$ cat src/rtl/weight_loader.sv
// Streams NUM_UNITS weight bytes from a valid/ready source into a register bank,
// one registered write per accepted byte, then pulses done for a single cycle.
module weight_loader #(
    parameter int DATA_W    = 8,
    parameter int NUM_UNITS = 4,
    parameter int ADDR_W    = 2
) (
    input  logic              clk,
    input  logic              reset,
    input  logic              start,
    input  logic [DATA_W-1:0] inData,
    input  logic              inValid,
    output logic              inReady,
    output logic [DATA_W-1:0] dataIn,
    output logic [ADDR_W-1:0] address,
    output logic              write,
    output logic              busy,
    output logic              done
);

    localparam logic [1:0] IDLE   = 2'd0;
    localparam logic [1:0] LOAD   = 2'd1;
    localparam logic [1:0] FINISH = 2'd2;

    localparam logic [ADDR_W-1:0] LAST_CNT = ADDR_W'(NUM_UNITS - 1);

    logic [1:0]        state_r;
    logic [1:0]        state_nxt_s;
    logic [ADDR_W-1:0] cnt_r;
    logic [ADDR_W-1:0] cnt_nxt_s;
    logic [DATA_W-1:0] data_r;
    logic [DATA_W-1:0] data_nxt_s;
    logic [ADDR_W-1:0] addr_r;
    logic [ADDR_W-1:0] addr_nxt_s;
    logic              write_r;
    logic              write_nxt_s;
    logic              busy_r;
    logic              busy_nxt_s;
    logic              done_r;
    logic              done_nxt_s;
    logic              ready_s;
    logic              transfer_s;

    // Ready is a pure decode of the current state so the source sees it without delay.
    assign ready_s    = (state_r == LOAD);
    assign transfer_s = ready_s & inValid;

    // Next-state, counter and bank-port decisions for the coming edge.
    always_comb begin
        state_nxt_s = state_r;
        cnt_nxt_s   = cnt_r;
        data_nxt_s  = data_r;
        addr_nxt_s  = addr_r;
        write_nxt_s = 1'b0;
        done_nxt_s  = 1'b0;
        case (state_r)
            IDLE: begin
                if (start) begin
                    state_nxt_s = LOAD;
                    cnt_nxt_s   = {ADDR_W{1'b0}};
                end else begin
                    state_nxt_s = IDLE;
                end
            end
            LOAD: begin
                if (transfer_s) begin
                    data_nxt_s  = inData;
                    addr_nxt_s  = cnt_r;
                    write_nxt_s = 1'b1;
                    // The last byte wraps the counter so it never leaves 0..NUM_UNITS-1.
                    if (cnt_r == LAST_CNT) begin
                        state_nxt_s = FINISH;
                        cnt_nxt_s   = {ADDR_W{1'b0}};
                    end else begin
                        state_nxt_s = LOAD;
                        cnt_nxt_s   = cnt_r + ADDR_W'(1);
                    end
                end else begin
                    state_nxt_s = LOAD;
                end
            end
            FINISH: begin
                state_nxt_s = IDLE;
                done_nxt_s  = 1'b1;
            end
            default: begin
                state_nxt_s = IDLE;
                cnt_nxt_s   = {ADDR_W{1'b0}};
            end
        endcase
        busy_nxt_s = (state_nxt_s != IDLE);
    end

    // State and registered outputs; reset clears everything without a done pulse.
    always_ff @(posedge clk or posedge reset) begin
        if (reset) begin
            state_r <= IDLE;
            cnt_r   <= {ADDR_W{1'b0}};
            data_r  <= {DATA_W{1'b0}};
            addr_r  <= {ADDR_W{1'b0}};
            write_r <= 1'b0;
            busy_r  <= 1'b0;
            done_r  <= 1'b0;
        end else begin
            state_r <= state_nxt_s;
            cnt_r   <= cnt_nxt_s;
            data_r  <= data_nxt_s;
            addr_r  <= addr_nxt_s;
            write_r <= write_nxt_s;
            busy_r  <= busy_nxt_s;
            done_r  <= done_nxt_s;
        end
    end

    assign inReady = ready_s;
    assign dataIn  = data_r;
    assign address = addr_r;
    assign write   = write_r;
    assign busy    = busy_r;
    assign done    = done_r;

endmodule

$ cat config.mk
export PLATFORM = ihp-sg13g2
export DESIGN_NAME = weight_loader
export DESIGN_NICKNAME = d
export VERILOG_FILES = /design/src/rtl/weight_loader.sv
export SDC_FILE = /design/constraint.sdc
export NUM_CORES = 1
export LEC_CHECK = 0
export ABC_AREA = 1
export ABC_CLOCK_PERIOD_IN_PS = 800
export BUFFER_PORTS_ARGS = -buffer_cell sg13g2_buf_1
export CORE_MARGIN = 25
export CORE_UTILIZATION = 30
export CTS_CLUSTER_SIZE = 5
export DETAILED_ROUTE_END_ITERATION = 10
export GPL_TIMING_DRIVEN = 0
export SYNTH_ARGS = -nofsm -noshare
export SYNTH_HDL_FRONTEND = slang
export SYNTH_SLANG_ARGS = --single-unit
$ cat constraint.sdc
create_clock -name clk -period 0.8 [get_ports clk]
set_input_delay 0.08 -clock clk [delete_from_list [all_inputs] [get_ports clk]]
set_output_delay 0.08 -clock clk [all_outputs]
set_load 0.005 [all_outputs]
$ cat ihp-sg13g2_excerpts/config.mk
# Some lines of ihp-sg13g2/config.mk
# A value set with ?= is a default, which the design's own settings replace.
export DONT_USE_CELLS += \
sg13g2_lgcp_1 \
sg13g2_sighold \
sg13g2_slgcp_1 \
sg13g2_dfrbp_2
export CORE_MARGIN ?= 17.5
export PLACE_DENSITY ?= 0.65
export MIN_ROUTING_LAYER    ?= Metal2
export MAX_ROUTING_LAYER    ?= Metal5
$ cat ihp-sg13g2_excerpts/tech.lef
# Some lines of ihp-sg13g2/lef/sg13g2_tech.lef
LAYER Metal2
  TYPE ROUTING ;
  DIRECTION VERTICAL ;
  PITCH 0.48 ;
  WIDTH 0.20 ;
END Metal2
LAYER Metal3
  TYPE ROUTING ;
  DIRECTION HORIZONTAL ;
  PITCH 0.42 ;
  WIDTH 0.20 ;
END Metal3
LAYER Metal4
  TYPE ROUTING ;
  DIRECTION VERTICAL ;
  PITCH 0.48 ;
  WIDTH 0.20 ;
END Metal4
LAYER Metal5
  TYPE ROUTING ;
  DIRECTION HORIZONTAL ;
  PITCH 0.42 ;
  WIDTH 0.20 ;
END Metal5
# Some lines of ihp-sg13g2/lef/sg13g2_stdcell.lef
SITE CoreSite
  CLASS CORE ;
  SIZE 0.48 BY 3.78 ;
END CoreSite
$ cat ihp-sg13g2_excerpts/setRC.tcl
# Some lines of ihp-sg13g2/setRC.tcl
# kohm/um and pF/um, for estimates until the routed wires are extracted.
set_layer_rc -layer Metal2 -resistance 2.53519E-03 -capacitance 1.69121E-04
set_layer_rc -layer Metal3 -resistance 1.54329E-03 -capacitance 1.82832E-04
set_layer_rc -layer Metal4 -resistance 6.31424E-04 -capacitance 1.66454E-04
set_layer_rc -layer Metal5 -resistance 6.84051E-04 -capacitance 8.57431E-05
set_wire_rc -signal -resistance 2.07259E-03 -capacitance 1.73072E-04
set_wire_rc -clock -resistance 2.48603E-03 -capacitance 1.44812E-04
$ cat ihp-sg13g2_excerpts/cells.lib
/* Excerpt of the cell library that the flow read, with its values unchanged. It holds, for a
   selection of cell families, the type with the most total area after synthesis of run 1. Some
   cells of the worst setup path after synthesis of run 1 are included. Delay tables are given for
   some arcs of that path. The other tables are samples, cut to their first index points. Other
   cells, attributes and tables are omitted. */
/* ihp-sg13g2/lib/sg13g2_stdcell_typ_1p20V_25C.lib */
library (sg13g2_stdcell_typ_1p20V_25C) {
  delay_model : table_lookup;
  capacitive_load_unit (1,pf);
  leakage_power_unit : "1pW";
  time_unit : "1ns";
  voltage_unit : "1V";
  input_threshold_pct_fall : 50;
  input_threshold_pct_rise : 50;
  nom_temperature : 25;
  nom_voltage : 1.2;
  output_threshold_pct_fall : 50;
  output_threshold_pct_rise : 50;
  slew_lower_threshold_pct_fall : 20;
  slew_lower_threshold_pct_rise : 20;
  slew_upper_threshold_pct_fall : 80;
  slew_upper_threshold_pct_rise : 80;
  operating_conditions (sg13g2_stdcell_typ_1p20V_25C) {
    process : 1;
    temperature : 25;
    voltage : 1.2;
  }
  power_lut_template (POWER_7x7ds1) {
    variable_1 : input_transition_time;
    variable_2 : total_output_net_capacitance;
  }
  lu_table_template (TIMING_DELAY_7x7ds1) {
    variable_1 : input_net_transition;
    variable_2 : total_output_net_capacitance;
  }
  power_lut_template (passive_POWER_7x1ds1) {
    variable_1 : input_transition_time;
  }
  cell (sg13g2_buf_4) {
    area : 14.5152;
    cell_leakage_power : 337.354;
    pin (X) {
      direction : "output";
      function : "A";
      max_capacitance : 1.2;
      timing () {
        related_pin : "A";
        timing_sense : positive_unate;
        timing_type : combinational;
        cell_fall (TIMING_DELAY_7x7ds1) {
          index_1 ("0.0186, 0.0966, 0.174, 0.3294, 0.6408, 1.263, 2.5074");
          index_2 ("0.001, 0.0936, 0.156, 0.2592, 0.432, 0.72, 1.2");
          values ( \
            "0.0624446, 0.126646, 0.162059, 0.219971, 0.3164, 0.47678, 0.744084", \
            "0.0998451, 0.165055, 0.200625, 0.258456, 0.354944, 0.515315, 0.782426", \
            "0.124525, 0.191821, 0.227359, 0.285247, 0.381483, 0.541902, 0.809068", \
            "0.159644, 0.231784, 0.267445, 0.325087, 0.421314, 0.581694, 0.848629", \
            "0.206049, 0.287523, 0.324136, 0.381138, 0.476863, 0.636349, 0.903047", \
            "0.260422, 0.356317, 0.393672, 0.451581, 0.546171, 0.704788, 0.970741", \
            "0.316414, 0.433542, 0.476436, 0.536923, 0.632485, 0.792146, 1.05667" \
          );
        }
      }
    }
    pin (A) {
      direction : "input";
      capacitance : 0.00370215;
      rise_capacitance : 0.0038592;
      fall_capacitance : 0.00354511;
    }
  }
  cell (sg13g2_dfrbpq_1) {
    area : 48.9888;
    cell_leakage_power : 510.516;
    pin (Q) {
      direction : "output";
      function : "IQ";
      max_capacitance : 0.3;
    }
    pin (CLK) {
      direction : "input";
      capacitance : 0.00276968;
      rise_capacitance : 0.00296935;
      fall_capacitance : 0.00253673;
      internal_power () {
        rise_power (passive_POWER_7x1ds1) {
          index_1 ("0.0186, 0.0966");
          values ( \
            "0.0110468, 0.0106605" \
          );
        }
      }
    }
    pin (D) {
      direction : "input";
      capacitance : 0.00141962;
      rise_capacitance : 0.00140953;
      fall_capacitance : 0.00142972;
    }
    pin (RESET_B) {
      direction : "input";
      capacitance : 0.00508666;
      rise_capacitance : 0.00509659;
      fall_capacitance : 0.00507838;
    }
    ff (IQ,IQN) {
      clear : "RESET_B'";
      clocked_on : "CLK";
      next_state : "D";
    }
  }
  cell (sg13g2_inv_1) {
    area : 5.4432;
    cell_leakage_power : 63.0032;
    pin (Y) {
      direction : "output";
      function : "!(A)";
      max_capacitance : 0.3;
    }
    pin (A) {
      direction : "input";
      capacitance : 0.00286745;
      rise_capacitance : 0.0029192;
      fall_capacitance : 0.00281571;
    }
  }
  cell (sg13g2_nand2_1) {
    area : 7.2576;
    cell_leakage_power : 81.2456;
    pin (Y) {
      direction : "output";
      function : "!(A*B)";
      max_capacitance : 0.3;
      internal_power () {
        related_pin : "B";
        rise_power (POWER_7x7ds1) {
          index_1 ("0.0186, 0.0966");
          index_2 ("0.001, 0.0234, 0.039");
          values ( \
            "0.00191815, 0.00206323, 0.00203896", \
            "0.00176814, 0.00192937, 0.00193448" \
          );
        }
      }
    }
    pin (A) {
      direction : "input";
      capacitance : 0.00288593;
      rise_capacitance : 0.00292764;
      fall_capacitance : 0.00284422;
    }
    pin (B) {
      direction : "input";
      capacitance : 0.00297812;
      rise_capacitance : 0.00309603;
      fall_capacitance : 0.0028602;
    }
  }
  cell (sg13g2_o21ai_1) {
    area : 9.072;
    cell_leakage_power : 126.64;
    pin (Y) {
      direction : "output";
      function : "!((A1+A2)*B1)";
      max_capacitance : 0.3;
      timing () {
        related_pin : "A2";
        timing_sense : negative_unate;
        timing_type : combinational;
        cell_rise (TIMING_DELAY_7x7ds1) {
          index_1 ("0.0186, 0.0966, 0.174, 0.3294, 0.6408, 1.263, 2.5074");
          index_2 ("0.001, 0.0234, 0.039, 0.0648, 0.108, 0.18, 0.3");
          values ( \
            "0.0584838, 0.216364, 0.323736, 0.501108, 0.797254, 1.29094, 2.11355", \
            "0.0878974, 0.251992, 0.359716, 0.537206, 0.834034, 1.32767, 2.1505", \
            "0.108542, 0.286795, 0.394957, 0.572486, 0.869307, 1.3633, 2.186", \
            "0.138326, 0.351492, 0.466028, 0.646014, 0.942668, 1.43697, 2.25916", \
            "0.182284, 0.454787, 0.590403, 0.787454, 1.09313, 1.58775, 2.4096", \
            "0.246029, 0.602823, 0.773941, 1.01491, 1.36082, 1.8818, 2.7062", \
            "0.341258, 0.812032, 1.03885, 1.34698, 1.78162, 2.39048, 3.28783" \
          );
        }
      }
    }
    pin (A1) {
      direction : "input";
      capacitance : 0.00337155;
      rise_capacitance : 0.00346418;
      fall_capacitance : 0.00327892;
    }
    pin (A2) {
      direction : "input";
      capacitance : 0.0033406;
      rise_capacitance : 0.00352754;
      fall_capacitance : 0.00315366;
    }
    pin (B1) {
      direction : "input";
      capacitance : 0.00320963;
      rise_capacitance : 0.00329962;
      fall_capacitance : 0.00311964;
    }
  }
}
Word-level counts from Yosys, hierarchy flattened
Index checks and enable logic that the tools add are counted.
{ "word_totals": {"ff_bits": 17, "out_inout_bits": 14, "word_cells": 30} }
{ "op_classes": {"n_addsub": 1, "eq_ne": 5, "muxes": 11, "n_bitwise": 2, "reduce_logical": 4} }
{ "op_table": {"columns": ["op", "count"], "rows": [
  ["$mux W2", 5],
  ["$pmux W2 S3", 1],
  ["$eq A2 B2 Y1 const B", 2],
  ["$mux W1", 4],
  ["$pmux W2 S2", 1],
  ["$reduce_and A3 Y1", 1],
  ["$add A2 B1 Y2 const B", 1],
  ["$eq A2 B1 Y1 const B", 1],
  ["$logic_not A2 Y1", 1],
  ["$ne A2 B1 Y1 const B", 1],
  ["$ne A2 B2 Y1 const B", 1],
  ["$reduce_and A2 Y1", 1],
  ["$reduce_bool A2 Y1", 1],
  ["$and A1 B1 Y1", 1],
  ["$not A1 Y1", 1]
]} }

Depth between registers and ports, before layout
Gate-level depths: netlist of run 1.
{ "logic_depth": {"ltp_word": 5, "mapped_depth": 6, "mapped_depth_nobuf": 5} }

Worst setup path before layout of run 1
OpenSTA, ideal clock, no wires.
{ "synth_timing": {"path_type": "register to register", "start": "reg state_r[0]", "end": "reg data_r[0] (netlist: dataIn[0])", "setup_ns": 0.127, "arrival_ns": 0.558, "required_time_ns": 0.673, "slack_ns": 0.115, "path_stages_with_launch": 6, "cell_sequence": "dfrbpq_1 > inv_4 > nor2_2 > nand2_2 > buf_4 > o21ai_1"} }
{ "synth_via": {"elab_chain_len": 3} }
{ "synth_lines": {"columns": ["item", "line_no", "text"], "rows": [
  ["start: declaration", "27", "logic [1:0] state_r;"],
  ["start signal: assignment", "105", "state_r <= state_nxt_s;"],
  ["$eq A2 B1 Y1 (*)", "45", "assign ready_s = (state_r == LOAD);"],
  ["named net inReady", "13", "output logic inReady,"],
  ["$and A1 B1 Y1", "46", "assign transfer_s = ready_s & inValid;"],
  ["$reduce_and A2 Y1 (no source line) (*)", null, null],
  ["end signal: assignment", "99", "data_r <= {DATA_W{1'b0}};"],
  ["end signal: assignment", "107", "data_r <= data_nxt_s;"],
  ["end: declaration", "31", "logic [DATA_W-1:0] data_r;"]
]} }
Mark *: on every way through the listed nets, which the timed path passes. The rest lies on a longest branch.
A chain may end at the register's enable or synchronous reset.

Worst setup path after layout of run 1
{ "layout_timing": {"start": "reg state_r[0]", "end": "reg data_r[4] (netlist: dataIn[4])"} }
{ "layout_via": {"elab_chain_len": 3} }
{ "layout_lines": {"columns": ["item", "line_no"], "rows": [
  ["$eq A2 B1 Y1 (*)", "45, 56"],
  ["$and A1 B1 Y1", "46"],
  ["$reduce_and A2 Y1 (no source line) (*)", null]
]} }
Every way passes the cells marked *; elsewhere a longest branch is shown, timed or not.

Use of the excerpt's cells after synthesis of run 1
{ "synth_cells_by_type": {"columns": ["lib_cell", "count", "area_um2"], "rows": [
  ["dfrbpq_1", 17, 832.8],
  ["nand2_1", 14, 101.6],
  ["o21ai_1", 10, 90.7],
  ["inv_1", 14, 76.2],
  ["buf_4", 2, 29.0],
  ["types not in the excerpt (9)", 14, 132.5],
  ["total", 71, 1262.8]
]} }

Cell delays on the worst setup path before layout of run 1
OpenSTA, ideal clock, no wires.
{ "synth_path_start": {"path_type": "register to register", "launch_clock_arrival_ns": 0.0000} }
{ "synth_arcs": {"columns": ["lib_cell", "arc", "edges", "input_transition_ns", "load_cap_pF", "cell_delay_ns"], "rows": [
  ["dfrbpq_1", "CLK -> Q", "rise -> rise", 0.0000, 0.0177, 0.1960],
  ["inv_4", "A -> Y", "rise -> fall", 0.0814, 0.0083, 0.0352],
  ["nor2_2", "B -> Y", "fall -> rise", 0.0232, 0.0159, 0.0782],
  ["nand2_2", "A -> Y", "rise -> fall", 0.0843, 0.0128, 0.0757],
  ["buf_4", "A -> X", "fall -> fall", 0.0603, 0.0310, 0.1035],
  ["o21ai_1", "A2 -> Y", "fall -> rise", 0.0394, 0.0014, 0.0692]
]} }
{ "synth_capture": {"arrival_ns": 0.5578, "required_time_ns": 0.6731, "slack_ns": 0.1153} }

==> results.sh, run 1 <==
export IMPL_max_slew_worst_pin_slew_ns=0.2249
export IMPL_drtIter0Drc=40
export IMPL_r2r_slack_ns=0.0009
export IMPL_endpoint_kind="register"
export IMPL_routed_wl_um=2586
export IMPL_cp_required_ns=0.86
export IMPL_tritoncts="done"
export IMPL_rows=16
export IMPL_startpoint="state_r[0]"
export IMPL_vdd_drop_max_mv=6.842
export IMPL_final_cells=115
export IMPL_ios=26
export IMPL_drv_fanout=0
export IMPL_fill_cells=252
export IMPL_grt_pass1_wl_um=4010
export IMPL_setup_ws_ns=0.0008866
export IMPL_syn_area_um2=1263
export IMPL_synth_warnings=1
export IMPL_grt_usage_pct=3.030
export IMPL_insertion_delay_ns=0.19
export IMPL_maxSlewHeadroom_pct=91.03
export IMPL_dpl_cell_area_um2=1473
export IMPL_antenna_found_initial=0
export IMPL_place_gp_congestion=0.4714
export IMPL_die_area_um2=13200
export IMPL_drcViolationCount=0
export IMPL_overflow=0
export IMPL_tns_ns=0
export IMPL_cts_buffers_inserted=5
export IMPL_status="finished, final reports clean"
export IMPL_whs_ns=0.06143
export IMPL_synth_distinct_cells=14
export IMPL_tapCellCount=0
export IMPL_crit_fanout=3
export IMPL_die_w_um=114.9
export IMPL_design_area_um2=1702
export IMPL_yosysSeqAreaShare_pct=65.95
export IMPL_synthCells=71
export IMPL_cts_clk_slew_worst_paths_ns=0.06
export IMPL_fin_worst_skew_ns=0.007870
export IMPL_hpwl_um=2004
export IMPL_drtAntennaViolNets=0
export IMPL_crit_path_end="dataIn[4]"
export IMPL_dp_slack_ns=-0.1499
export IMPL_yosys_top_cells_area="dfrbpq_1 66%, nand2_1 8.0%, o21ai_1 7.2%, inv_1 6.0%, buf_4 2.3%"
export IMPL_reg2reg_depth=6
export IMPL_placed_cells=100
export IMPL_start_util_pct=32.46
export IMPL_cp_start_kind="register"
export IMPL_syn_nets=83
export IMPL_syn_to_final_growth_pct=34.77
export IMPL_fin_crit_ns=0.7991
export IMPL_post_drt_wl_per_cell_um=22.49
export IMPL_fin_crit_sh_pct=99.89
export IMPL_dieHeight_um=114.9
export IMPL_hold_buffers=0
export IMPL_grt_max_degree=9
export IMPL_drive_above_1_share_pct=13.04
export IMPL_viasPerCell=4.800
export IMPL_n_antenna_cell=0
export IMPL_clock_root_buffer="buf_2"
export IMPL_rr_endpoint="dataIn[4]"
export IMPL_min_path_type="primary input to register"
export IMPL_drt_first_pass_iters=2
export IMPL_cp_arrival_ns=0.86
export IMPL_cts_htree_levels=2
export IMPL_crit_type="register to register"
export IMPL_clock_path_buffers=2
export IMPL_numPortBuffers=25
export IMPL_timing_fmax_ghz=1.251
export IMPL_via_count=552
export IMPL_synth_top_area_cell="dfrbpq_1"
export IMPL_netlist_area_leader_share_pct=65.95
export IMPL_hold_path_depth=3
export IMPL_r2r_start="state_r[0]"
export IMPL_finalHoldViolCount=0
export IMPL_core_um2=3890
export IMPL_grt_pass1_vias=633
export IMPL_setup_viol=0
export IMPL_rsz0062_at_grt="yes"
export IMPL_ys_ff_latch=17
export IMPL_power_density_nw_per_um2=1696
export IMPL_leakagePower_nw=143.5
export IMPL_fin_nets=126
export IMPL_avgSynthCellArea_um2=17.79
export IMPL_cap_viol_max_count=0
export IMPL_cts_sinks=17
export IMPL_slew_violations=0
## cell usage in the layout (no fill, tap or decap)
cell | synthesis | routed
nand2_2 | 1 | 1
inv_4 | 1 | 1
nor2_2 | 1 | 2
nand2b_1 | 1 | 1
dfrbpq_1 | 17 | 16
xnor2_1 | 1 | 1
buf_16 | 0 | 2
buf_2 | 0 | 5
dfrbpq_2 | 0 | 1
inv_1 | 14 | 17
nand3_1 | 3 | 3
buf_8 | 0 | 3
nor2b_1 | 2 | 2
nand2_1 | 14 | 14
a21oi_1 | 1 | 1
buf_1 | 0 | 33
nor2_1 | 3 | 2
o21ai_1 | 10 | 10
## synthesized netlist by cell type
cell type,number
dfrbpq_1,17
inv_1,14
nand2_1,14
o21ai_1,10
nand3_1,3
nor2_1,3
buf_4,2
nor2b_1,2
a21oi_1,1
inv_4,1
nand2_2,1
nand2b_1,1
nor2_2,1
xnor2_1,1
## layout make-up
cell class / instances / area [µm²] / area share (%)
Buffer: 2 / 47.17 / 2.772
Clock buffer: 5 / 45.36 / 2.665
Clock inverter: 3 / 16.33 / 0.9595
Inverter: 15 / 87.09 / 5.117
Multi-Input combinational cell: 37 / 317.5 / 18.66
Sequential cell: 17 / 834.6 / 49.04
Timing Repair Buffer: 36 / 353.8 / 20.79
## metrics by stage
stage	utilization [%]	power, mW
final	43.75	2.887
after global routing	43.75	3.085
after CTS	41.84	2.825
after detailed placement	37.87	2.371
after global placement	37.13	2.327
after floorplan	-	2.066
## worst min-delay path by stage
stage                      endpoint       from
after floorplan           dataIn[0]  inData[0]
after global placement    dataIn[1]  inData[1]
after detailed placement  dataIn[1]  inData[1]
after CTS                 dataIn[0]  inData[0]
after global routing      dataIn[7]  inData[7]
final                     dataIn[3]  inData[3]
## power breakdown
group | switching (mW) | internal [mW]
Combinational | 0.372 | 0.451
Sequential | 0.120 | 1.61
Clock | 0.195 | 0.135
Total | 0.687 | 2.20
## sequential cells by signal (all words and copies together), names as in the netlist
register and flops:
dataIn 8, address 2, cnt_r 2, state_r 2, busy 1, done 1, write 1
## cell families after synthesis
logic type | Yosys count | share of synthesized area [%]
flip-flops | 17 | 65.95
buffers and inverters | 17 | 9.195
XOR/XNOR | 1 | 1.149
AO/OA/AOI/OAI | 11 | 7.902
AND/OR/NAND/NOR | 25 | 15.80
## per-layer routing
| layer | vias up | GRT usage, % | wire, µm |
|---|---|---|---|
| Metal1 | 313 | - | - |
| Metal2 | 239 | 7.384 | 1355 |
| Metal3 | 0 | 5.007 | 1231 |
| Metal4 | 0 | 0 | 0 |
| Metal5 | - | 0 | 0 |
## critical path, cell delays in order (launching register included)
cell and delay, ns:
dfrbpq_2 0.21, inv_4 0.03, nor2_2 0.06, nand2_2 0.10, buf_8 0.11, buf_8 0.07, o21ai_1 0.09
## what timing repair did
| action | in CTS | in global routing |
|---|---|---|
| setup buffers | 5 | 3 |
| pin swaps | 3 | 4 |
| setup endpoints to repair | 10 | 12 |
| resized for setup | 8 | 6 |
(Power assumes the default switching activity.)
==> run 2: changes to the inputs <==
ABC_AREA = default   (was 1)
RECOVER_POWER = 100   (was default)
==> results.sh, run 2 <==
export IMPL_status="finished, violations left"
export IMPL_violations="negative setup slack"
export IMPL_die_area_um2=13030
export IMPL_vdd_drop_max_mv=4.164
export IMPL_route_metal4_wl_um=0
export IMPL_timing_fmax_ghz=1.220
export IMPL_drcViolationCount=0
export IMPL_endpoint_kind="register"
export IMPL_cts_clk_slew_worst_paths_ns=0.05
export IMPL_yosysSeqAreaShare_pct=67.50
export IMPL_rsz0062_at_grt="yes"
export IMPL_leakagePower_nw=148.5
export IMPL_tritoncts="done"
export IMPL_avgSynthCellArea_um2=25.70
export IMPL_fin_crit_sh_pct=102.5
export IMPL_fin_crit_ns=0.8199
export IMPL_drt_metal2_wl_um=1241
export IMPL_clock_path_buffers=2
export IMPL_overflow=0
export IMPL_crit_fanout=2
export IMPL_netlist_area_leader_share_pct=67.50
export IMPL_power_mw=2.769
export IMPL_cp_top_family="flip-flops"
export IMPL_critPathSlowestCell="dfrbpq_2"
export IMPL_post_drt_wl_per_cell_um=25.19
export IMPL_max_slew_worst_pin_slew_ns=0.2167
export IMPL_cp_arrival_ns=0.88
export IMPL_synth_ff_type="dfrbpq_1"
export IMPL_drtIter0Drc=20
export IMPL_grt_max_degree=9
export IMPL_die_w_um=114.1
export IMPL_fin_nets=102
export IMPL_setup_ws_ns=-0.01985
export IMPL_synth_distinct_cells=18
export IMPL_final_cells=91
export IMPL_hpwl_um=1801
export IMPL_setup_viol=10
export IMPL_yosys_top_cells_area="dfrbpq_1 68%, mux2_1 13%, xnor2_1 2.4%, nand3b_1 2.1%, buf_8 1.9%"
export IMPL_clock_root_buffer="buf_2"
export IMPL_critPathMaxStageDelay_ns=0.19
export IMPL_cap_viol_max_count=0
export IMPL_drt_first_pass_iters=3
export IMPL_routed_wl_um=2292
export IMPL_fin_worst_skew_ns=0.004673
export IMPL_drive_above_1_share_pct=17.58
export IMPL_crit_type="register to register"
export IMPL_drv_fanout=0
export IMPL_dr_wl_metal3_um=1050
export IMPL_n_antenna_cell=0
export IMPL_tapCellCount=0
export IMPL_hold_buffers=0
export IMPL_largest_register_ffs=8
export IMPL_cp_start_kind="register"
export IMPL_whs_ns=0.08264
export IMPL_worstPathCellList="nand2b_2, inv_4, nand2_2, buf_8, buf_4, mux2_1"
export IMPL_timing_critical_path_buf_inv=3
export IMPL_mostFrequentLayoutCell="buf_1"
export IMPL_synth_top_area_cell="dfrbpq_1"
export IMPL_cts_buffers_inserted=5
export IMPL_grt_pass1_vias=537
export IMPL_core_um2=3832
export IMPL_start_util_pct=32.20
export IMPL_post_synth_top_count_cell="dfrbpq_1"
export IMPL_rows=16
export IMPL_min_path_type="primary input to register"
export IMPL_placed_cells=76
export IMPL_grt_usage_pct=2.734
export IMPL_insertion_delay_ns=0.18
export IMPL_slew_violations=0
export IMPL_synth_warnings=1
export IMPL_syn_to_final_growth_pct=29.85
export IMPL_synth_common_cells="17 x dfrbpq_1, 9 x mux2_1, 3 x inv_1"
export IMPL_dieHeight_um=114.1
export IMPL_antenna_found_initial=0
export IMPL_syn_area_um2=1234
export IMPL_ys_ff_latch=17
export IMPL_grt_pass1_wl_um=3657
export IMPL_fill_cells=233
export IMPL_maxSlewHeadroom_pct=91.36
export IMPL_ios=26
export IMPL_via_count=461
export IMPL_finalHoldViolCount=0
export IMPL_synthCells=48
export IMPL_cp_required_ns=0.86
export IMPL_final_cell_mix="31 x buf_1, 15 x dfrbpq_1, 9 x mux2_1"
export IMPL_syn_nets=60
export IMPL_drtAntennaViolNets=0
export IMPL_numPortBuffers=25
export IMPL_power_density_nw_per_um2=1728
export IMPL_viasPerCell=5.066
export IMPL_cts_htree_levels=2
export IMPL_cts_sinks=17
export IMPL_place_gp_congestion=0.5405
export IMPL_dp_slack_ns=-0.2570
run 2: path summary, 6_finish.rpt:
path	startpoint	endpoint	slack (ns)	cells past startpoint
worst max-delay path	state_r[1]	dataIn[0]	-0.02	6
worst min-delay path	inData[4]	dataIn[4]	0.08	2
worst max register to register	state_r[1]	dataIn[0]	-0.02	6
worst min register to register	state_r[0]	done	0.26	1
max in group asynchronous	reset	cnt_r[1]	0.40	3
min in group asynchronous	reset	write	0.11	2
run 2: metal layers:
metal	track usage (%)	vias up	part of all wire, %
Metal5	0	-	0
Metal4	0	0	0
Metal1	-	262	-
Metal3	4.263	0	46
Metal2	6.985	199	54
run 2: cell type report:
type | count | area [µm²] | share of cell area, %
clock buffer | 5 | 45.36 | 2.831
timing repair buffer | 35 | 303.0 | 18.91
sequential | 17 | 836.4 | 52.21
inverter | 4 | 27.22 | 1.699
buffer | 1 | 23.59 | 1.472
multi-input combinational | 26 | 350.2 | 21.86
clock inverter | 3 | 16.33 | 1.019
run 2: per-stage QoR:
step           util [%]  area, µm²  TNS (ns)
2_1_floorplan         -       1234         0
3_5_place_dp      37.50       1437    -1.915
5_1_grt           41.81       1602   -0.5811
3_3_place_gp      36.93       1415  -0.01785
4_1_cts           41.52       1591   -0.2258
6_report          41.81       1602   -0.1176
run 2: what timing repair did:
action / 4_1_cts / 5_1_grt
setup buffers: 6 / 2
endpoints found under the setup margin: 10 / 11
hold endpoints to repair: 0 / 0
gates resized for setup: 6 / 2
run 2: cells by family after synthesis:
family	Yosys count	synth area share, %
AOI/OAI and AO/OA	2	1.471
xor gates and xnor gates	2	2.353
buffers and inverters	5	4.118
DFF	17	67.50
muxes	10	14.85
and+or+nand+nor	12	9.706
run 2: power breakdown:
| part | switching, mW | internal, mW | total, mW |
|---|---|---|---|
| combinational | 0.285 | 0.443 | 0.728 |
| sequential | 0.116 | 1.61 | 1.72 |
| clock | 0.181 | 0.135 | 0.316 |
| total | 0.582 | 2.19 | 2.77 |
